Note: the PDK is modified. The flow below ran on ASAP7 with modified .lib files, in which the cells' delays, pin capacitances and power were randomly rescaled. The results are therefore not those of the original ASAP7. The other PDK files (.lef, .gds, wire RC) are unchanged.

[config.mk]
export PLATFORM = asap7
export DESIGN_NAME = rs232_tx_fifo_flat
export DESIGN_NICKNAME = d
export VERILOG_FILES = /design/src/rtl/rs232_tx_fifo_if.sv /design/src/rtl/rs232_tx_fifo.sv /design/src/flat_wrapper.sv
export SDC_FILE = /design/constraint.sdc
export NUM_CORES = 1
export LEC_CHECK = 0
export ABC_AREA = 1
export ABC_CLOCK_PERIOD_IN_PS = 680
export BC_NLDM_LIB_FILES = /design/modified/asap7sc7p5t_AO_RVT_FF_nldm_211120.lib /design/modified/asap7sc7p5t_INVBUF_RVT_FF_nldm_220122.lib /design/modified/asap7sc7p5t_OA_RVT_FF_nldm_211120.lib /design/modified/asap7sc7p5t_SIMPLE_RVT_FF_nldm_211120.lib /design/modified/asap7sc7p5t_SEQ_RVT_FF_nldm_220123.lib
export BUFFER_PORTS_ARGS = -buffer_cell BUFx2_ASAP7_75t_R
export CAP_MARGIN = 10
export CORE_ASPECT_RATIO = 0.75
export CORE_MARGIN = 1.2
export CORE_UTILIZATION = 30
export CORNER = BC
export DETAILED_ROUTE_END_ITERATION = 7
export GPL_ROUTABILITY_DRIVEN = 0
export PLACE_DENSITY = 0.48
export SETUP_SLACK_MARGIN = 20.0
export SYNTH_ARGS = -nofsm -noshare
export SYNTH_HDL_FRONTEND = slang
export SYNTH_SLANG_ARGS = --single-unit
[constraint.sdc]
# times in ps, capacitances in fF
create_clock -name clk -period 680 [get_ports clk]
set_input_delay 34 -clock clk [delete_from_list [all_inputs] [get_ports clk]]
set_output_delay 34 -clock clk [all_outputs]
set_load 3 [all_outputs]
[src/rtl/rs232_tx_fifo_if.sv]
// Write-side bundle of the buffered RS232 transmitter: character strobe/data
// towards the FIFO and occupancy status back to the producer.
interface rs232_tx_fifo_if #(
    parameter int DATA_BITS  = 8,
    parameter int FIFO_DEPTH = 16
);
    logic                          wr_en;
    logic [DATA_BITS-1:0]          wr_data;
    logic                          full;
    logic                          empty;
    logic [$clog2(FIFO_DEPTH):0]   count;

    modport master (output wr_en, output wr_data, input full, input empty, input count);
    modport slave  (input wr_en, input wr_data, output full, output empty, output count);
endinterface

[src/rtl/rs232_tx_fifo.sv]
// Buffered RS232 transmitter: characters queue in a small FIFO and are sent as
// start / LSB-first data / optional parity / stop frames on a registered TX line.
module rs232_tx_fifo #(
    parameter int CLKSPD     = 100000000,
    parameter int BAUD       = 115200,
    parameter int DATA_BITS  = 8,
    parameter int PARITY     = 0,
    parameter int STOP_BITS  = 1,
    parameter int FIFO_DEPTH = 16
) (
    input  logic            clk,
    input  logic            rst,
    rs232_tx_fifo_if.slave  wif,
    output logic            TX,
    output logic            busy,
    output logic            SentCLK
);
    localparam int DIV = CLKSPD / BAUD;
    localparam int CW  = $clog2(DIV);
    localparam int PW  = $clog2(FIFO_DEPTH);
    localparam int CNW = PW + 1;
    localparam int BW  = $clog2(DATA_BITS);

    typedef enum logic [2:0] {IDLE, START, DATA, PAR, STOP} state_t;

    state_t               state_q, state_d;
    logic [CW-1:0]        baud_q, baud_d;
    logic [BW-1:0]        bit_q, bit_d;
    logic [DATA_BITS-1:0] shift_q, shift_d;
    logic                 par_q, par_d;
    logic                 tx_q, tx_d;
    logic                 sent_q, sent_d;
    logic                 busy_q, busy_d;
    logic [PW-1:0]        wr_ptr_q, wr_ptr_d;
    logic [PW-1:0]        rd_ptr_q, rd_ptr_d;
    logic [CNW-1:0]       count_q, count_d;
    logic                 full_q, full_d;
    logic                 empty_q, empty_d;
    logic [DATA_BITS-1:0] mem_q [FIFO_DEPTH];

    logic                 wr_acc_s;
    logic                 pop_s;
    logic                 bound_s;
    logic [DATA_BITS-1:0] head_s;

    // Line value of the parity bit: 1 when the data ones-count needs padding.
    function automatic logic parity_bit(input logic [DATA_BITS-1:0] d);
        case (PARITY)
            1:       return ~(^d);
            2:       return ^d;
            default: return 1'b0;
        endcase
    endfunction

    assign head_s  = mem_q[rd_ptr_q];
    assign bound_s = (baud_q == CW'(DIV - 1));

    // FIFO pointer and occupancy update; full is judged before the edge.
    always_comb begin
        wr_acc_s = wif.wr_en & ~full_q;
        if (wr_acc_s) begin
            wr_ptr_d = wr_ptr_q + PW'(1);
        end else begin
            wr_ptr_d = wr_ptr_q;
        end
        if (pop_s) begin
            rd_ptr_d = rd_ptr_q + PW'(1);
        end else begin
            rd_ptr_d = rd_ptr_q;
        end
        case ({wr_acc_s, pop_s})
            2'b10:   count_d = count_q + CNW'(1);
            2'b01:   count_d = count_q - CNW'(1);
            default: count_d = count_q;
        endcase
        full_d  = (count_d == CNW'(FIFO_DEPTH));
        empty_d = (count_d == CNW'(0));
    end

    // Frame sequencer: next state, bit timing, pop request and next line value.
    always_comb begin
        state_d = state_q;
        baud_d  = baud_q;
        bit_d   = bit_q;
        shift_d = shift_q;
        par_d   = par_q;
        sent_d  = 1'b0;
        pop_s   = 1'b0;
        case (state_q)
            IDLE: begin
                baud_d = CW'(0);
                bit_d  = BW'(0);
                if (!empty_q) begin
                    pop_s   = 1'b1;
                    shift_d = head_s;
                    par_d   = parity_bit(head_s);
                    state_d = START;
                end else begin
                    state_d = IDLE;
                end
            end
            START: begin
                if (bound_s) begin
                    baud_d  = CW'(0);
                    bit_d   = BW'(0);
                    state_d = DATA;
                end else begin
                    baud_d = baud_q + CW'(1);
                end
            end
            DATA: begin
                if (bound_s) begin
                    baud_d  = CW'(0);
                    shift_d = shift_q >> 1;
                    if (bit_q == BW'(DATA_BITS - 1)) begin
                        bit_d   = BW'(0);
                        state_d = (PARITY != 0) ? PAR : STOP;
                    end else begin
                        bit_d = bit_q + BW'(1);
                    end
                end else begin
                    baud_d = baud_q + CW'(1);
                end
            end
            PAR: begin
                if (bound_s) begin
                    baud_d  = CW'(0);
                    bit_d   = BW'(0);
                    state_d = STOP;
                end else begin
                    baud_d = baud_q + CW'(1);
                end
            end
            STOP: begin
                if (bound_s) begin
                    baud_d = CW'(0);
                    if (bit_q == BW'(STOP_BITS - 1)) begin
                        bit_d  = BW'(0);
                        sent_d = 1'b1;
                        // Chain straight into the next frame with no idle gap.
                        if (!empty_q) begin
                            pop_s   = 1'b1;
                            shift_d = head_s;
                            par_d   = parity_bit(head_s);
                            state_d = START;
                        end else begin
                            state_d = IDLE;
                        end
                    end else begin
                        bit_d = bit_q + BW'(1);
                    end
                end else begin
                    baud_d = baud_q + CW'(1);
                end
            end
            default: begin
                state_d = IDLE;
                baud_d  = CW'(0);
                bit_d   = BW'(0);
            end
        endcase
        case (state_d)
            START:   tx_d = 1'b0;
            DATA:    tx_d = shift_d[0];
            PAR:     tx_d = par_d;
            default: tx_d = 1'b1;
        endcase
        busy_d = (state_d != IDLE);
    end

    // State, timing, FIFO control and output registers.
    always_ff @(posedge clk) begin
        if (rst) begin
            state_q  <= IDLE;
            baud_q   <= CW'(0);
            bit_q    <= BW'(0);
            shift_q  <= {DATA_BITS{1'b0}};
            par_q    <= 1'b0;
            tx_q     <= 1'b1;
            sent_q   <= 1'b0;
            busy_q   <= 1'b0;
            wr_ptr_q <= PW'(0);
            rd_ptr_q <= PW'(0);
            count_q  <= CNW'(0);
            full_q   <= 1'b0;
            empty_q  <= 1'b1;
        end else begin
            state_q  <= state_d;
            baud_q   <= baud_d;
            bit_q    <= bit_d;
            shift_q  <= shift_d;
            par_q    <= par_d;
            tx_q     <= tx_d;
            sent_q   <= sent_d;
            busy_q   <= busy_d;
            wr_ptr_q <= wr_ptr_d;
            rd_ptr_q <= rd_ptr_d;
            count_q  <= count_d;
            full_q   <= full_d;
            empty_q  <= empty_d;
        end
    end

    // Character storage; contents are don't-care until written.
    always_ff @(posedge clk) begin
        if (wr_acc_s) begin
            mem_q[wr_ptr_q] <= wif.wr_data;
        end
    end

    assign TX        = tx_q;
    assign busy      = busy_q;
    assign SentCLK   = sent_q;
    assign wif.full  = full_q;
    assign wif.empty = empty_q;
    assign wif.count = count_q;
endmodule

[src/flat_wrapper.sv]
// flat-port wrapper written by rule: the top's interface ports become plain ports
module rs232_tx_fifo_flat 
#(
    parameter int CLKSPD     = 100000000,
    parameter int BAUD       = 115200,
    parameter int DATA_BITS  = 8,
    parameter int PARITY     = 0,
    parameter int STOP_BITS  = 1,
    parameter int FIFO_DEPTH = 16
)
  (clk, rst, TX, busy, SentCLK, wif_wr_en, wif_wr_data, wif_full, wif_empty, wif_count);
  rs232_tx_fifo_if #(.DATA_BITS(DATA_BITS), .FIFO_DEPTH(FIFO_DEPTH)) wif_i ();
  input  logic clk;
  input  logic rst;
  output logic TX;
  output logic busy;
  output logic SentCLK;
  input wire logic [$bits(wif_i.wr_en)-1:0] wif_wr_en;
  input wire logic [$bits(wif_i.wr_data)-1:0] wif_wr_data;
  output wire logic [$bits(wif_i.full)-1:0] wif_full;
  output wire logic [$bits(wif_i.empty)-1:0] wif_empty;
  output wire logic [$bits(wif_i.count)-1:0] wif_count;
  assign wif_i.wr_en = wif_wr_en;
  assign wif_i.wr_data = wif_wr_data;
  assign wif_full = wif_i.full;
  assign wif_empty = wif_i.empty;
  assign wif_count = wif_i.count;
  rs232_tx_fifo #(.CLKSPD(CLKSPD), .BAUD(BAUD), .DATA_BITS(DATA_BITS), .PARITY(PARITY), .STOP_BITS(STOP_BITS), .FIFO_DEPTH(FIFO_DEPTH)) u_core (.clk(clk), .rst(rst), .wif(wif_i), .TX(TX), .busy(busy), .SentCLK(SentCLK));
endmodule
[asap7_excerpts/config.mk]
# From asap7/config.mk (excerpt)
# The design's config.mk overrides what is set with ?=.
export DONT_USE_CELLS          = *x1p*_ASAP7* *xp*_ASAP7*
export DONT_USE_CELLS          += SDF* ICG*
export PLACE_DENSITY ?= 0.60
export MIN_ROUTING_LAYER       ?= M2
export MIN_CLK_ROUTING_LAYER   ?= M4
export MAX_ROUTING_LAYER       ?= M7
[asap7_excerpts/tech.lef]
# From asap7/lef/asap7_tech_1x_201209.lef (excerpt)
LAYER M1
  TYPE ROUTING ;
  DIRECTION VERTICAL ;
  PITCH 0.036 ;
  WIDTH 0.018 ;
END M1
LAYER M2
  TYPE ROUTING ;
  DIRECTION HORIZONTAL ;
  WIDTH 0.018 ;
  PITCH 0.045 0.036 ;
END M2
LAYER M3
  TYPE ROUTING ;
  DIRECTION VERTICAL ;
  PITCH 0.036 ;
  WIDTH 0.018 ;
END M3
LAYER M4
  TYPE ROUTING ;
  DIRECTION HORIZONTAL ;
  PITCH 0.048 ;
  WIDTH 0.024 ;
END M4
LAYER M5
  TYPE ROUTING ;
  DIRECTION VERTICAL ;
  PITCH 0.048 ;
  WIDTH 0.024 ;
END M5
LAYER M6
  TYPE ROUTING ;
  DIRECTION HORIZONTAL ;
  PITCH 0.064 ;
  WIDTH 0.032 ;
END M6
LAYER M7
  TYPE ROUTING ;
  DIRECTION VERTICAL ;
  PITCH 0.064 ;
  WIDTH 0.032 ;
  TYPE ROUTING ;
  DIRECTION VERTICAL ;
END M7
# From asap7/lef/asap7sc7p5t_28_R_1x_220121a.lef (excerpt)
SITE asap7sc7p5t
  CLASS CORE ;
  SIZE 0.054 BY 0.270 ;
END asap7sc7p5t
[asap7_excerpts/setRC.tcl]
# From asap7/setRC.tcl (excerpt)
# kohm/um and fF/um, for estimates until the routed wires are extracted.
set_layer_rc -layer M2 -resistance 4.62311E-02 -capacitance 1.84542E-01
set_layer_rc -layer M3 -resistance 3.63251E-02 -capacitance 1.53955E-01
set_layer_rc -layer M4 -resistance 2.03083E-02 -capacitance 1.89434E-01
set_layer_rc -layer M5 -resistance 1.93005E-02 -capacitance 1.71593E-01
set_layer_rc -layer M6 -resistance 1.18619E-02 -capacitance 1.76146E-01
set_layer_rc -layer M7 -resistance 1.25311E-02 -capacitance 1.47030E-01
set_wire_rc -signal -resistance 3.23151E-02 -capacitance 1.73323E-01
set_wire_rc -clock -resistance 5.13971E-02 -capacitance 1.44549E-01
[asap7_excerpts/modified/cells.lib]
/* Modified .lib (not the original ASAP7 values) */
/* An excerpt, not the whole library; the values are the modified ones that the flow read. Cells:
   for some kinds of gate, the type with the most total area after synthesis (run 1). Some cells of
   the worst setup path after layout (run 1) are included. Delay tables are given for some arcs of
   that path, cut to the rows and columns near its slews and loads. Where several tables fit an
   arc's edges, the slowest sets its delay; tables that set no delay on this path are left out. The
   other tables are samples, cut to their first index points. Units and nominal conditions, the same
   in each file, are given once. Everything else is left out. */
/* /design/modified/asap7sc7p5t_AO_RVT_FF_nldm_211120.lib (modified) */
library (asap7sc7p5t_AO_RVT_FF_nldm_211120) {
  delay_model : table_lookup;
  capacitive_load_unit (1,ff);
  leakage_power_unit : "1pW";
  time_unit : "1ps";
  voltage_unit : "1V";
  nom_voltage : 0.77;
  lu_table_template (delay_template_7x7_x1) {
    variable_1 : input_net_transition;
    variable_2 : total_output_net_capacitance;
  }
  power_lut_template (power_template_7x7_x1) {
    variable_1 : input_transition_time;
    variable_2 : total_output_net_capacitance;
  }
  cell (AO21x1_ASAP7_75t_R) {
    area : 0.08748;
    leakage_power () {
      value : 47.5688;
    }
    pin (Y) {
      direction : output;
      function : "(A1 * A2) + (B)";
      internal_power () {
        related_pin : "B";
        when : "(!A1 * !A2)";
        rise_power (power_template_7x7_x1) {
          index_1 ("5, 10");
          index_2 ("0.72, 1.44, 2.88");
          values ( \
            "0.176879, 0.185201, 0.192417", \
            "0.168386, 0.175234, 0.182703" \
          );
        }
      }
    }
    pin (A1) {
      direction : input;
      capacitance : 0.489806;
    }
    pin (A2) {
      direction : input;
      capacitance : 0.500997;
    }
    pin (B) {
      direction : input;
      capacitance : 0.501226;
    }
  }
  cell (AOI21x1_ASAP7_75t_R) {
    area : 0.11664;
    pin (Y) {
      direction : output;
      function : "(!A1 * !B) + (!A2 * !B)";
      timing () {
        related_pin : "A2";
        timing_sense : negative_unate;
        timing_type : combinational;
        cell_rise (delay_template_7x7_x1) {
          index_1 ("40, 80");
          index_2 ("5.76, 11.52");
          values ( \
            "47.3938, 71.9301", \
            "59.4444, 87.0258" \
          );
        }
      }
    }
    pin (A1) {
      direction : input;
      capacitance : 0.979434;
    }
    pin (A2) {
      direction : input;
      capacitance : 0.860918;
    }
    pin (B) {
      direction : input;
      capacitance : 0.98088;
    }
  }
}
/* /design/modified/asap7sc7p5t_INVBUF_RVT_FF_nldm_220122.lib (modified) */
library (asap7sc7p5t_INVBUF_RVT_FF_nldm_211120) {
  lu_table_template (delay_template_7x7_x1) {
    variable_1 : input_net_transition;
    variable_2 : total_output_net_capacitance;
  }
  cell (BUFx2_ASAP7_75t_R) {
    area : 0.0729;
    leakage_power () {
      value : 80.8901;
    }
    pin (Y) {
      direction : output;
      function : "A";
      timing () {
        related_pin : "A";
        timing_sense : positive_unate;
        timing_type : combinational;
        cell_rise (delay_template_7x7_x1) {
          index_1 ("5, 10");
          index_2 ("1.44, 2.88");
          values ( \
            "17.4529, 20.5983", \
            "19.55, 22.6874" \
          );
        }
      }
    }
    pin (A) {
      direction : input;
      capacitance : 0.4097;
    }
  }
  cell (INVx1_ASAP7_75t_R) {
    area : 0.04374;
    leakage_power () {
      value : 21.8529;
    }
    pin (Y) {
      direction : output;
      function : "!A";
      timing () {
        related_pin : "A";
        timing_sense : negative_unate;
        timing_type : combinational;
        cell_fall (delay_template_7x7_x1) {
          index_1 ("20, 40, 80, 160");
          index_2 ("0.72, 1.44, 2.88");
          values ( \
            "10.79, 14.7323, 20.8204", \
            "13.559, 18.8742, 27.1067", \
            "16.8288, 23.9612, 34.8304", \
            "20.3635, 29.8771, 44.4612" \
          );
        }
      }
    }
    pin (A) {
      direction : input;
      capacitance : 0.478601;
    }
  }
}
/* /design/modified/asap7sc7p5t_OA_RVT_FF_nldm_211120.lib (modified) */
library (asap7sc7p5t_OA_RVT_FF_nldm_211120) {
  lu_table_template (delay_template_7x7_x1) {
    variable_1 : input_net_transition;
    variable_2 : total_output_net_capacitance;
  }
  power_lut_template (power_template_7x7_x1) {
    variable_1 : input_transition_time;
    variable_2 : total_output_net_capacitance;
  }
  cell (OA21x2_ASAP7_75t_R) {
    area : 0.10206;
    leakage_power () {
      value : 67.484;
    }
    pin (Y) {
      direction : output;
      function : "(A1 * B) + (A2 * B)";
      timing () {
        related_pin : "A1";
        timing_sense : positive_unate;
        timing_type : combinational;
        cell_rise (delay_template_7x7_x1) {
          index_1 ("5, 10");
          index_2 ("1.44, 2.88");
          values ( \
            "26.0372, 30.2499", \
            "28.4701, 32.6839" \
          );
        }
      }
      internal_power () {
        related_pin : "B";
        when : "(!A1 * A2)";
        rise_power (power_template_7x7_x1) {
          index_1 ("5, 10, 20");
          index_2 ("1.44, 2.88");
          values ( \
            "0.428934, 0.448784", \
            "0.417278, 0.435811", \
            "0.407883, 0.421145" \
          );
        }
      }
    }
    pin (A1) {
      direction : input;
      capacitance : 0.649275;
    }
    pin (A2) {
      direction : input;
      capacitance : 0.680915;
    }
    pin (B) {
      direction : input;
      capacitance : 0.668137;
    }
  }
}
/* /design/modified/asap7sc7p5t_SIMPLE_RVT_FF_nldm_211120.lib (modified) */
library (asap7sc7p5t_SIMPLE_RVT_FF_nldm_250407) {
  lu_table_template (delay_template_7x7) {
    variable_1 : input_net_transition;
    variable_2 : total_output_net_capacitance;
  }
  cell (AND3x1_ASAP7_75t_R) {
    area : 0.08748;
    cell_leakage_power : 34.8204;
    leakage_power () {
      value : 34.8204;
    }
    pin (Y) {
      direction : output;
      function : "(A * B * C)";
    }
    pin (A) {
      direction : input;
      capacitance : 0.535724;
    }
    pin (B) {
      direction : input;
      capacitance : 0.502207;
    }
    pin (C) {
      direction : input;
      capacitance : 0.529242;
    }
  }
  cell (AND3x2_ASAP7_75t_R) {
    area : 0.10206;
    pin (Y) {
      direction : output;
      function : "(A * B * C)";
      timing () {
        related_pin : "C";
        timing_sense : positive_unate;
        timing_type : combinational;
        cell_rise (delay_template_7x7) {
          index_1 ("10, 20, 40");
          index_2 ("1.44, 2.88, 5.76");
          values ( \
            "32.3347, 36.7258, 44.0184", \
            "34.2511, 38.6445, 45.9246", \
            "37.2696, 41.7478, 49.1557" \
          );
        }
      }
    }
    pin (A) {
      direction : input;
      capacitance : 0.536383;
    }
    pin (B) {
      direction : input;
      capacitance : 0.502115;
    }
    pin (C) {
      direction : input;
      capacitance : 0.529325;
    }
  }
  cell (FAx1_ASAP7_75t_R) {
    area : 0.20412;
    cell_leakage_power : 62.5349;
    leakage_power () {
      value : 62.5349;
    }
    pin (CON) {
      direction : output;
      function : "(!A * !B) + (!A * !CI) + (!B * !CI)";
      timing () {
        related_pin : "CI";
        timing_sense : negative_unate;
        timing_type : combinational;
        when : "(!A * B)";
        cell_rise (delay_template_7x7) {
          index_1 ("40, 80");
          index_2 ("1.44, 2.88");
          values ( \
            "35.5425, 45.8945", \
            "46.1469, 59.5452" \
          );
        }
      }
    }
    pin (SN) {
      direction : output;
      function : "(A * B * !CI) + (A * !B * CI) + (!A * B * CI) + (!A * !B * !CI)";
    }
    pin (A) {
      direction : input;
      capacitance : 1.79809;
    }
    pin (B) {
      direction : input;
      capacitance : 1.97294;
    }
    pin (CI) {
      direction : input;
      capacitance : 1.45314;
    }
  }
  cell (NAND2x1_ASAP7_75t_R) {
    area : 0.08748;
    cell_leakage_power : 31.3998;
    leakage_power () {
      value : 31.3998;
    }
    pin (Y) {
      direction : output;
      function : "(!A) + (!B)";
    }
    pin (A) {
      direction : input;
      capacitance : 0.820025;
    }
    pin (B) {
      direction : input;
      capacitance : 0.821218;
    }
  }
  cell (NAND2x2_ASAP7_75t_R) {
    area : 0.1458;
    pin (Y) {
      direction : output;
      function : "(!A) + (!B)";
      timing () {
        related_pin : "B";
        timing_sense : negative_unate;
        timing_type : combinational;
        cell_rise (delay_template_7x7) {
          index_1 ("20, 40");
          index_2 ("2.88, 5.76");
          values ( \
            "22.818, 30.6557", \
            "30.1013, 40.389" \
          );
        }
      }
    }
    pin (A) {
      direction : input;
      capacitance : 1.59531;
    }
    pin (B) {
      direction : input;
      capacitance : 1.68854;
    }
  }
  cell (NOR2x1_ASAP7_75t_R) {
    area : 0.08748;
    cell_leakage_power : 38.5332;
    leakage_power () {
      value : 38.5332;
    }
    pin (Y) {
      direction : output;
      function : "(!A * !B)";
      timing () {
        related_pin : "B";
        timing_sense : negative_unate;
        timing_type : combinational;
        cell_fall (delay_template_7x7) {
          index_1 ("20, 40, 80");
          index_2 ("0.72, 1.44, 2.88");
          values ( \
            "11.8939, 15.4258, 21.0739", \
            "15.0069, 19.5978, 27.01", \
            "19.125, 25.1652, 34.9091" \
          );
        }
      }
    }
    pin (A) {
      direction : input;
      capacitance : 1.06765;
    }
    pin (B) {
      direction : input;
      capacitance : 1.08211;
    }
  }
  cell (OR2x4_ASAP7_75t_R) {
    area : 0.11664;
    cell_leakage_power : 150.969;
    leakage_power () {
      value : 150.969;
    }
    pin (Y) {
      direction : output;
      function : "(A) + (B)";
      timing () {
        related_pin : "A";
        timing_sense : positive_unate;
        timing_type : combinational;
        cell_rise (delay_template_7x7) {
          index_1 ("5, 10, 20");
          index_2 ("2.88, 5.76");
          values ( \
            "29.4601, 33.5739", \
            "31.8823, 36", \
            "36.7448, 40.8583" \
          );
        }
      }
    }
    pin (A) {
      direction : input;
      capacitance : 0.544365;
    }
    pin (B) {
      direction : input;
      capacitance : 0.543327;
    }
  }
  cell (XOR2x2_ASAP7_75t_R) {
    area : 0.16038;
    cell_leakage_power : 80.4372;
    leakage_power () {
      value : 80.4372;
    }
    pin (Y) {
      direction : output;
      function : "(A * !B) + (!A * B)";
      timing () {
        related_pin : "A";
        timing_sense : positive_unate;
        timing_type : combinational;
        when : "!B";
        cell_fall (delay_template_7x7) {
          index_1 ("20, 40");
          index_2 ("1.44, 2.88");
          values ( \
            "23.4707, 26.0325", \
            "28.8609, 31.5017" \
          );
        }
      }
    }
    pin (A) {
      direction : input;
      capacitance : 0.975909;
    }
    pin (B) {
      direction : input;
      capacitance : 1.06011;
    }
  }
}
/* /design/modified/asap7sc7p5t_SEQ_RVT_FF_nldm_220123.lib (modified) */
library (asap7sc7p5t_SEQ_RVT_FF_nldm_220123) {
  lu_table_template (delay_template_7x7) {
    variable_1 : input_net_transition;
    variable_2 : total_output_net_capacitance;
  }
  power_lut_template (passive_power_template_7x1) {
    variable_1 : input_transition_time;
  }
  cell (DFFHQNx1_ASAP7_75t_R) {
    area : 0.2916;
    leakage_power () {
      value : 76.856;
    }
    pin (QN) {
      direction : output;
      function : "IQN";
      timing () {
        related_pin : "CLK";
        timing_sense : non_unate;
        timing_type : rising_edge;
        cell_rise (delay_template_7x7) {
          index_1 ("5, 10, 20");
          index_2 ("1.44, 2.88, 5.76");
          values ( \
            "44.8743, 51.4648, 62.4959", \
            "46.7294, 53.3274, 64.3833", \
            "49.8822, 56.4715, 67.5044" \
          );
        }
      }
    }
    pin (CLK) {
      direction : input;
      capacitance : 0.51157;
      internal_power () {
        when : "(!D * !QN)";
        fall_power (passive_power_template_7x1) {
          index_1 ("5, 10, 20");
          values ( \
            "1.31389, 1.30328, 1.29384" \
          );
        }
      }
    }
    pin (D) {
      direction : input;
      capacitance : 0.608923;
    }
    ff (IQN,IQNN) {
      clocked_on : "CLK";
      next_state : "!D";
    }
  }
}
Results with the modified .lib:
# Yosys cells after proc, flatten, opt, wreduce, memory -nomap -nowiden
# Memory sizes are Yosys's and may differ from the RTL's. A register that Yosys moved wholly into a read port is not among the register bits.
# Cells that the tools add are included.
# Widths: inputs -> output; s select.
# classes
addsub,6
eq_ne,16
mux,34
n_bitwise,5
reduce_logical,11
# ops
operator,count
$mux 3,11
$mux 8,4
$pmux 8 s3,1
$pmux 3 s5,1
$eq 3x2->1 const B,4
$add 10x1->10 const B,1
$eq 10x10->1 const B,1
$mux 1,10
$pmux 5 s2,1
$pmux 3 s3,1
$add 4x1->4 const B,2
$mux 4,2
$ne 2x1->1 const B,4
$eq 3x1->1 const B,2
$eq 3x3->1 const B,2
$logic_not 3->1,2
$reduce_bool 3->1,2
$reduce_or 3->1,2
$add 5x1->5 const B,1
$eq 5x5->1 const B,1
$logic_not 5->1,1
$sub 5x1->5 const B,1
$not 1->1,4
$pmux 1 s2,2
9 further kinds,9
# totals
regBits,43
mem_bits_rw,128
elab_cells,87
n_memories,1
# memory_table
name,words,width,rd,rd_ports_with_merged_regs,write_ports,line_no,text
u_core.mem_q,16,8,1,1,1,rs232_tx_fifo.sv:39,logic [DATA_BITS-1:0] mem_q [FIFO_DEPTH];

# Depth between registers and ports, before layout
# Gate-level depths: netlist (run 1).
# logic_depth
word_depth,7
mapped_depth,15

# Worst setup path before layout (run 1)
# Ideal clock, no wire load.
# synth_path
path_kind,register to register
from,register u_core.baud_q[0]
to,register u_core.full_q (netlist: u_core.wif.full)
arrival_time_ps,385.0
required_time_ps,661.9
slack_ps,276.9
path_stages_with_launch,15
n_path_buf,1
synth_period_minus_slack_ps,403.1
cell_sequence,DFFHQNx1 -> NOR2x2 -> NAND2x2 -> NOR3x2 -> AOI21x1 -> BUFx6f -> NOR2x2 -> FAx1 -> INVx1 -> AND3x1 -> NOR2x1 -> NOR2x1 -> XOR2x2 -> NOR2x2 -> AND3x2
# synth_via
elab_chain_cells,6
word_cells_on_any_way,7
cone_classes,4 x eq/ne; 3 x mux
# synth_lines
item,line_no,text
"start, declared",rs232_tx_fifo.sv:27,"logic [CW-1:0] baud_q, baud_d;"
"start signal, assigned",rs232_tx_fifo.sv:189,baud_q <= baud_d;
$eq 10x10->1 (*),rs232_tx_fifo.sv:56,assign bound_s = (baud_q == CW'(DIV - 1));
$mux 1 (*),rs232_tx_fifo.sv:135,if (bound_s) begin
$pmux 1 s2 (*),rs232_tx_fifo.sv:89,case (state_q)
$eq 2x1->1 or $eq 2x2->1 (tied branches),rs232_tx_fifo.sv:71,"case ({wr_acc_s, pop_s})"
$pmux 5 s2 (*),rs232_tx_fifo.sv:71,
$eq 5x5->1 (*),rs232_tx_fifo.sv:76,full_d = (count_d == CNW'(FIFO_DEPTH));
"end signal, assigned",rs232_tx_fifo.sv:199,full_q <= full_d;
"end, declared",rs232_tx_fifo.sv:37,"logic full_q, full_d;"
# Mark *: on every way between the ends. The rest lies on a longest branch, timed or not.
# A chain may end at the register's enable or synchronous reset.

# Worst setup path after layout (run 1)
# Same ends and word-level chain as after synthesis.

# Use of the excerpt's cells after synthesis (run 1)
# synth_cells_by_type
cell,count,total_area_um2
DFFHQNx1,175,51.030
AO21x1,170,14.872
OA21x2,114,11.635
NAND2x1,130,11.372
AOI21x1,70,8.165
NOR2x1,72,6.299
BUFx2,59,4.301
AND3x1,26,2.274
INVx1,48,2.100
XOR2x2,7,1.123
NAND2x2,7,1.021
FAx1,1,0.204
OR2x4,1,0.117
AND3x2,1,0.102
other types (24),67,8.617
all cells,948,123.230

# Cell delays on the worst setup path of the routed design (run 1)
# With extracted wires. A load is pins plus wire; the timer also models wire resistance, so a delay can differ from the table's value at that load.
# layout_launch
path_kind,register to register
launch_clock_arrival_ps,74.5
# layout_arcs
cell,pins,edges,input_wire_delay_ps,in_slew_ps,load_fF,cell_delay_ps
DFFHQNx1,CLK to QN,rise to rise,0.0,16.3,3.34,57.0
NOR2x2,A to Y,rise to fall,0.2,35.0,4.71,25.4
NAND2x2,B to Y,fall to rise,0.3,29.9,4.68,31.9
NOR3x2,C to Y,rise to fall,0.5,44.9,6.24,36.3
AOI21x1,A2 to Y,fall to rise,1.3,42.2,11.08,68.9
NOR2x2,B to Y,rise to fall,4.0,122.9,3.73,32.6
FAx1,CI to CON,fall to rise,0.2,42.1,2.56,44.2
INVx1,A to Y,rise to fall,0.1,62.4,2.16,26.5
AND3x1,C to Y,fall to fall,0.1,35.1,1.12,30.2
NOR2x1,A to Y,fall to rise,0.1,13.1,1.30,13.8
NOR2x1,B to Y,rise to fall,0.1,25.3,1.09,14.6
XOR2x2,A to Y,fall to fall,0.1,22.1,2.24,25.4
NOR2x2,B to Y,fall to rise,0.2,10.9,2.55,12.5
AND3x2,C to Y,rise to rise,0.2,29.3,0.65,33.2
# layout_path_end
arrival_time_ps,534.5
required_time_ps,742.1
slack_ps,207.6

Results with the modified .lib:
==> metrics, run 1 <==
status=complete, no violations; Finished Layout Cells=1065; Relative slew margins=29.94%; Startpoint Class=flip-flop; Synth top area share=41.41%; global route total overflow=0; Leakage=50.50 nW; top_reg_cell synth=DFFHQNx1; WL M3=1067 um; Max VDD drop=0.004228 V; Area Growth Syn to Fin=7.572%; initial drt markers=127; Via density=7.252; WL M2=1317 um; Syn Inst Count=948; Resize count post-CTS=0; cts bufs inserted=17; placed cells=1033; FMAX=2117 MHz; final-report hold violation count=0; fraction of layout cells with a size suffix above 1=23.05%; nets@finish=936; Starting Density=30.57%; Distinct cells, synth=38; Clock Latency Late Sink=74 ps; DRC=0; Final Skew=5.425 ps; synth warn=1; clock buffer depth=2; Num Clock Sinks=175; largest net degree at the start of global routing=65; core area=403.1 um2; Max Slew Vio Count=0; vias=7723; crit path kind=reg2reg; first drt pass iteration count=4; CP required=742 ps; PortBufs=20; Synth area leader=DFFHQNx1; Worst Max-Slew Pin Slew=224.2 ps; Final Cell Area=132.6 um2; Pwr per Cell Area=17700 nW/um2; wirelength, routed=2541 um; post-synth net total=960; asr flop ratio synth=0%; TritonCTS clock tree=built; Die Area=514.8 um2; CP Max Fanout=9; Avg WL per Cell=2.386 um; CP endpoint kind=flip-flop; commonest cells in the netlist=DFFHQNx1 (175), AO21x1 (170), NAND2x1 (130), OA21x2 (114), NOR2x1 (72); CTS H-tree depth=4; Vert. Die Dim=19.95 um; FP Rows=64; placed instance area=123.3 um2; post-route ant nets=0; Die Width=25.80 um; Final min period=472.4 ps; RSZ-0062 raised after global routing=false; post-synthesis sequential area ratio=41.41%; routed wl M4=118 um; HP Class=in2reg; Hold-fix buffers, CTS=0; post-CTS setup buffer count=0; I/O Pins=21; Final Setup Violations=0; Maximum Capacitance Violations=0; Avg Inst Size Synth=0.1300 um2; Synth Register Bits=175; largest cells by area after synthesis=DFFHQNx1 (41%), AO21x1 (12%), OA21x2 (9.4%); total track usage=6.012%; crit share post-route=69.47%; Antenna Cells=0; CP Data Arrival Time=535 ps; register clock-pin slew on the reported worst setup and hold paths=16 ps; vias in the first global route=6901; most frequent cell after synthesis=DFFHQNx1; post-synthesis cell area=123.2 um2; Util after Layout=32.88%; first-pass GRT wire length=3877 um; setup tns final=0 ps; Final HPWL DP=1665 um; root cell of the clock tree=BUFx8
## cell usage in the layout, fill, tap and decap left out, types with 2 or more instances in the layout
cell type	instances
AND2x2	12
AND3x1	26
AND4x1	3
AO21x1	170
AOI21x1	70
BUFx12	3
BUFx16f	16
BUFx2	20
BUFx24	4
BUFx3	6
CKINVDCx5p33	2
DFFHQNx1	175
INVx1	47
INVx2	4
INVx3	2
INVx5	3
INVx6	2
NAND2x1	130
NAND2x2	7
NAND3x1	10
NOR2x1	72
NOR2x2	3
NOR3x1	6
OA21x2	114
OAI21x1	5
XOR2x2	7
## sequential cells by signal, indices dropped and copies added, names as in the netlist, 3 cells and up, named ones only
name and flops:
u_core.wr_ptr_q 4, u_core.bit_q 3, u_core.baud_q 10, u_core.mem_q 128
u_core.shift_q 8, u_core.wif.count 5, u_core.rd_ptr_q 4, u_core.state_q 3
## power breakdown
| part | switching [W] | internal (W) |
|---|---|---|
| registers | 0.0000391 | 0.000900 |
| logic | 0.000218 | 0.000334 |
| clock network | 0.000164 | 0.000691 |
## final timing paths
check                                    startpoint                   to  slack [ps]  depth (start not counted)
worst min-delay path                            rst    u_core.shift_q[0]          10                          2
worst max register to register     u_core.baud_q[0]      u_core.wif.full         208                         13
worst max-delay path               u_core.baud_q[0]      u_core.wif.full         208                         13
worst min register to register  u_core.mem_q[12][6]  u_core.mem_q[12][6]          47                          1
## final cells by class
| class | count | area (um2) |
|---|---|---|
| Clock buffer | 24 | 7.757 |
| Tap cell | 128 | 3.732 |
| Sequential cell | 175 | 51.03 |
| Timing Repair Buffer | 26 | 1.983 |
| Multi-Input combinational cell | 650 | 63.98 |
| Inverter | 54 | 2.595 |
| Clock inverter | 8 | 1.487 |
| Fill cell | 1803 | 270.5 |
## critical path, stage by stage (launching register included)
cell and delay [ps]:
DFFHQNx1 57, NOR2x2 25, NAND2x2 32, NOR3x2 36, AOI21x1 69, NOR2x2 33
FAx1 44, INVx1 26, AND3x1 30, NOR2x1 14, NOR2x1 15, XOR2x2 25
NOR2x2 13, AND3x2 33
## through the flow
step / hold WS (ps) / total power (W) / setup slack (ps)
after floorplan: 45.41 / 0.001471 / 276.9
after global placement: 46.72 / 0.001520 / 216.7
after detailed placement: 47.33 / 0.001520 / 208.3
after CTS: 9.063 / 0.002358 / 210.5
after global routing: 9.963 / 0.002396 / 188.6
final: 10.42 / 0.002347 / 207.6
## cell families (layout without fill, tap and decap cells)
family	count (synthesis)	in the layout	synth area share [%]
compound gates	363	363	29.11
flops	175	175	41.41
buf+inv	123	112	6.673
xor+xnor	7	7	0.9110
simple gates	279	279	21.73
fa+ha+maj	1	1	0.1656
## metal layers
layer | vias up | part of all wire, % | GRT usage (%)
M1 | 3108 | - | -
M2 | 4368 | 52 | 16.39
M3 | 213 | 42 | 10.18
M4 | 34 | 4.6 | 1.600
M5 | 0 | 1.5 | 1.351
M6 | 0 | 0 | 0
M7 | - | 0 | 0
Note: power is estimated with default switching activity, not from simulation.
==> inputs of run 2 (changes only) <==
--- a/config.mk
+++ b/config.mk
@@ -6,7 +6,7 @@
 export NUM_CORES = 1
 export LEC_CHECK = 0
 export ABC_AREA = 1
-export ABC_CLOCK_PERIOD_IN_PS = 680
+export ABC_CLOCK_PERIOD_IN_PS = 445
 export BC_NLDM_LIB_FILES = /design/modified/asap7sc7p5t_AO_RVT_FF_nldm_211120.lib /design/modified/asap7sc7p5t_INVBUF_RVT_FF_nldm_220122.lib /design/modified/asap7sc7p5t_OA_RVT_FF_nldm_211120.lib /design/modified/asap7sc7p5t_SIMPLE_RVT_FF_nldm_211120.lib /design/modified/asap7sc7p5t_SEQ_RVT_FF_nldm_220123.lib
 export BUFFER_PORTS_ARGS = -buffer_cell BUFx2_ASAP7_75t_R
 export CAP_MARGIN = 10
==> constraint.sdc (replaced) <==
# times in ps, capacitances in fF
create_clock -name clk -period 445 [get_ports clk]
set_input_delay 22.25 -clock clk [delete_from_list [all_inputs] [get_ports clk]]
set_output_delay 22.25 -clock clk [all_outputs]
set_load 3 [all_outputs]
Results with the modified .lib:
==> run 2 against run 1 <==
Routed wire length up 1.4%. Setup slack worse by 170 ps. Clock-buffer cell count down 3. Power up 49%. Die area unchanged. Design area up 1.9%. Critical path type unchanged. Critical endpoint unchanged.
==> metrics, run 2 (synthesis results as in run 1) <==
cts bufs inserted=17; HP Class=in2reg; switching pwr=0.0006624 W; crit path kind=reg2reg; Worst Max-Slew Pin Slew=173.6 ps; core area=403.1 um2; Starting Density=30.57%; Finished Layout Cells=1097; Leakage=53.21 nW; Via density=7.097; Max VDD drop=0.008081 V; Num Clock Sinks=175; Top reg by flops=u_core.mem_q; CP required=507 ps; Vert. Die Dim=19.95 um; R2R depth=13; first drt pass iteration count=4; FP Rows=64; TritonCTS clock tree=built; Worst path most repeated cell=NOR2x2; Max Slew Vio Count=0; wirelength, routed=2576 um; commonest non-fill, non-tap cell in the layout=DFFHQNx1; first-pass GRT wire length=3955 um; Area Growth Syn to Fin=9.572%; Combinational Power Share=24.8%; Clock Latency Late Sink=75 ps; FMAX=2474 MHz; Resize count post-CTS=0; Final Skew=5.705 ps; Die Area=514.8 um2; Int Power=0.002831 W; PortBufs=20; cell at the slowest stage of the critical path=DFFHQNx1; crit share post-route=90.82%; initial drt markers=126; Avg WL per Cell=2.348 um; Maximum Capacitance Violations=0; Final min period=404.2 ps; CP endpoint kind=flip-flop; vias=7785; total track usage=6.128%; Final HPWL DP=1708 um; Relative slew margins=45.76%; Final Setup Violations=0; sequential power share=41.1%; hold endpoint=u_core.wr_ptr_q[0]; placed cells=1053; CP Max Fanout=6; DRC=0; CTS H-tree depth=4; setup tns final=0 ps; Reg-to-Reg End=u_core.wif.full; RSZ-0062 raised after global routing=false; root cell of the clock tree=BUFx8; final-report hold violation count=0; Antenna Cells=0; fraction of layout cells with a size suffix above 1=25.59%; CP Data Arrival Time=467 ps; number of flip-flops in the largest register=128; clock power share=34.1%; nets@finish=968; Startpoint Class=flip-flop; hold wc startpoint=wif_wr_en; Pwr per Cell Area=25870 nW/um2; Die Width=25.80 um; status=complete, no violations; global route total overflow=0; Reg-to-Reg Start=u_core.baud_q[0]; register clock-pin slew on the reported worst setup and hold paths=16 ps; post-route ant nets=0; clock buffer depth=2; most frequent cells in the layout=DFFHQNx1 (175), AO21x1 (170), NAND2x1 (130), OA21x2 (114), NOR2x1 (72); I/O Pins=21; largest net degree at the start of global routing=65; slowest cell delay on critical path=56 ps; switch share=18.96%; vias in the first global route=7088; WHS Path Cells=3; setup slack, reg-to-reg=41 ps; Final Power=0.003493 W; cell chain of the critical path=NOR2x2, NAND2x2, NOR3x2, AOI21x1, NOR2x2, FAx1, BUFx3, AND3x1, AOI21x1, NOR2x1, XOR2x2, NOR2x2, AND3x2; Largest regs=u_core.mem_q: 128 flops, u_core.baud_q: 10 flops, u_core.shift_q: 8 flops
==> run 2: what timing repair did <==
item                                    CTS  global route
endpoints found under the setup margin    0             2
endpoints found under the hold margin    14             0
setup buffers                             0             3
hold buffers                              9             0
==> run 2: area by class of cell <==
type | instances | area [um2]
well taps | 128 | 3.732
inverters | 54 | 2.595
fillers | 1863 | 268.1
clock buffers | 21 | 6.736
multi-input cells | 650 | 63.98
repair buffers | 58 | 4.768
clock inverters | 11 | 2.187
flip-flops and latches | 175 | 51.03
==> run 2: power groups by stage <==
stage | combinational, W | clock, W | sequential, W
2_1_floorplan | 0.000782 | 0 | 0.00147
3_3_place_gp | 0.000866 | 0 | 0.00148
3_5_place_dp | 0.000866 | 0 | 0.00148
4_1_cts | 0.000871 | 0.00120 | 0.00144
5_1_grt | 0.000906 | 0.00122 | 0.00144
6_report | 0.000868 | 0.00119 | 0.00143
==> run 2: worst max-delay path by stage <==
stage	startpoint	end	slack [ps]	cells after the start
final	u_core.baud_q[0]	u_core.wif.full	41	13
after floorplan	u_core.baud_q[0]	u_core.wif.full	42	14
after detailed placement	u_core.baud_q[0]	u_core.wif.full	29	13
after CTS	u_core.baud_q[0]	u_core.wif.full	31	13
after global placement	u_core.baud_q[7]	u_core.wif.full	32	12
after global routing	u_core.baud_q[0]	u_core.wif.full	25	13
==> run 2: metrics by stage <==
stage / area (um2) / setup slack [ps] / util, % / hold slack, ps
final: 135.0 / 40.83 / 33.50 / 10.61
after global routing: 135.0 / 24.71 / 33.50 / 9.657
after CTS: 134.8 / 31.31 / 33.43 / 7.024
after detailed placement: 125.2 / 28.88 / 31.05 / 47.25
after global placement: 125.2 / 32.46 / 31.05 / 46.68
after floorplan: 123.2 / 41.89 / - / 41.41
==> run 2: metal layers <==
layer	vias up	global-route usage, %	wire [um]
M1	3171	-	-
M2	4342	16.94	1331
M3	239	10.38	1084
M4	33	1.637	129
M5	0	1.112	31
M6	0	0	0
M7	-	0	0
==> run 2: critical path: cells and delay by family, from the launching register on <==
kind	cells	cell delay, ps
buf+inv	1	28
fa+ha+maj	1	28
flops	1	56
xor+xnor	1	24
compound gates	2	49
simple gates	8	204
==> inputs of run 3 (changes only) <==
--- a/config.mk
+++ b/config.mk
@@ -8,15 +8,15 @@
 export ABC_AREA = 1
 export ABC_CLOCK_PERIOD_IN_PS = 445
 export BC_NLDM_LIB_FILES = /design/modified/asap7sc7p5t_AO_RVT_FF_nldm_211120.lib /design/modified/asap7sc7p5t_INVBUF_RVT_FF_nldm_220122.lib /design/modified/asap7sc7p5t_OA_RVT_FF_nldm_211120.lib /design/modified/asap7sc7p5t_SIMPLE_RVT_FF_nldm_211120.lib /design/modified/asap7sc7p5t_SEQ_RVT_FF_nldm_220123.lib
-export BUFFER_PORTS_ARGS = -buffer_cell BUFx2_ASAP7_75t_R
 export CAP_MARGIN = 10
-export CORE_ASPECT_RATIO = 0.75
+export CORE_ASPECT_RATIO = 0.6
 export CORE_MARGIN = 1.2
-export CORE_UTILIZATION = 30
+export CORE_UTILIZATION = 63
 export CORNER = BC
 export DETAILED_ROUTE_END_ITERATION = 7
+export DONT_BUFFER_PORTS = 1
 export GPL_ROUTABILITY_DRIVEN = 0
-export PLACE_DENSITY = 0.48
+export PLACE_DENSITY = 0.82
 export SETUP_SLACK_MARGIN = 20.0
 export SYNTH_ARGS = -nofsm -noshare
 export SYNTH_HDL_FRONTEND = slang
Results with the modified .lib:
==> run 3 against run 2 <==
Critical path depth unchanged. Utilization up 35 points. Clock-buffer cell count up 3. Combinational power shrank 3.2%. Register-to-register slack worse by 9 ps. Via count is 5.4% higher. Power decreased by 5.9%. First-iteration DRC count increased by 25%. Critical path type unchanged. Critical endpoint unchanged. Largest cell class unchanged. Largest power group unchanged.
==> metrics, run 3 (synthesis results as in run 1) <==
status=complete, no violations; CP endpoint kind=flip-flop; crit path kind=reg2reg; clock buffer depth=2; CP Max Fanout=6; Antenna Cells=0; Final Power=0.003287 W; cts bufs inserted=17; FP Rows=39; post-route ant nets=0; DRC=0; Die Area=270.7 um2; CP required=514 ps; Vert. Die Dim=13.23 um; Startpoint Class=flip-flop; fraction of layout cells with a size suffix above 1=24.34%; Top reg by flops=u_core.mem_q; RSZ-0062 raised after global routing=false; clock power share=30.8%; root cell of the clock tree=BUFx4; CTS H-tree depth=4; Pwr per Cell Area=25180 nW/um2; commonest non-fill, non-tap cell in the layout=DFFHQNx1; R2R depth=13; Int Power=0.002670 W; Combinational Power Share=25.6%; vias in the first global route=7484; first drt pass iteration count=4; Area Growth Syn to Fin=5.904%; Num Clock Sinks=175; most frequent cells in the layout=DFFHQNx1 (175), AO21x1 (170), NAND2x1 (130), OA21x2 (114), NOR2x1 (72); area of the multi-input gates=63.98 um2; final-report hold violation count=0; # fillers=884; largest net degree at the start of global routing=65; nets@finish=952; sequential cell area=51.03 um2; Clock Latency Late Sink=80 ps; I/O Pins=21; Worst Max-Slew Pin Slew=212.4 ps; PortBufs=0; core area=189.4 um2; register clock-pin slew on the reported worst setup and hold paths=17 ps; Max VDD drop=0.008372 V; Final min period=413.0 ps; WL M2=889 um; total track usage=10.64%; Final HPWL DP=1565 um; initial drt markers=158; first-pass GRT wire length=3732 um; Final Skew=4.767 ps; setup tns final=0 ps; Relative slew margins=33.62%; switching pwr=0.0006168 W; Starting Density=65.08%; number of flip-flops in the largest register=128; sequential power share=43.6%; WL M3=1096 um; routed wl M4=306 um; Maximum Capacitance Violations=0; Resize count post-CTS=0; Via density=7.959; global route total overflow=0; Die Width=20.46 um; Leakage=49.89 nW; Final Setup Violations=0; switch share=18.77%; TritonCTS clock tree=built; FMAX=2421 MHz; wirelength, routed=2327 um; Avg WL per Cell=2.257 um; WHS Path Cells=3; crit share post-route=92.81%; Largest regs=u_core.mem_q: 128 flops, u_core.baud_q: 10 flops, u_core.shift_q: 8 flops; Max Slew Vio Count=0; vias=8206; CP Data Arrival Time=482 ps; HP Class=in2reg
==> run 3: cell count changes in the layout (fill, tap and decap cells not counted), sizes merged <==
cell / change
BUF: -13
CKINVDC: -1
INV: -2
==> run 3: stage by stage <==
step,setup slack (ps),area [um2],cells,util (%),hold slack [ps]
floorplan,41.89,123.2,948,-,41.41
global placement,35.92,121.0,969,63.89,20.19
detailed placement,24.37,121.0,969,63.89,21.93
CTS,24.11,130.3,1029,68.83,2.836
global route,21.20,130.5,1031,68.92,3.347
finish,32.00,130.5,1031,68.92,5.360
==> run 3: cell type report <==
cell class	count	share of cell area, %
Clock buffer	24	4.458
Clock inverter	8	1.140
Inverter	54	1.989
Multi-Input combinational cell	650	49.02
Sequential cell	175	39.10
Tap cell	78	1.743
Timing Repair Buffer	42	2.547
==> run 3: what timing repair did <==
action / in CTS / in global routing
endpoints found under the setup margin: 0 / 2
setup buffers: 0 / 2
hold buffers: 28 / 0
hold endpoints to repair: 162 / 0
==> run 3: per-layer routing <==
| metal | vias up | part of all wire, % | GRT usage (%) |
|---|---|---|---|
| M1 | 3139 | - | - |
| M2 | 4475 | 38 | 26.57 |
| M3 | 550 | 47 | 20.09 |
| M4 | 42 | 13 | 3.385 |
| M5 | 0 | 1.4 | 2.029 |
| M6 | 0 | 0 | 0 |
| M7 | - | 0 | 0 |
==> run 3: final timing paths <==
check | startpoint | slack (ps) | endpoint
worst max-delay path | u_core.baud_q[0] | 32 | u_core.wif.full
worst min-delay path | wif_wr_en | 5 | u_core.wr_ptr_q[0]
worst max register to register | u_core.baud_q[0] | 32 | u_core.wif.full
worst min register to register | u_core.mem_q[12][3] | 47 | u_core.mem_q[12][3]
==> run 3: power by group through the flow <==
stage	registers [W]	logic, W	clock network (W)
2_1_floorplan	0.00147	0.000782	0
3_5_place_dp	0.00148	0.000810	0
6_report	0.00143	0.000840	0.00101
4_1_cts	0.00143	0.000832	0.00102
3_3_place_gp	0.00147	0.000800	0
5_1_grt	0.00144	0.000871	0.00103
==> run 3: critical path: stages, from the launching register on <==
cell and delay, ps:
DFFHQNx1 57, NOR2x2 25, NAND2x2 32, NOR3x2 36, AOI21x1 36, NOR2x2 24
FAx1 32, BUFx3 28, AND3x1 28, AOI21x1 14, NOR2x1 16, XOR2x2 25
NOR2x2 13, AND3x2 34
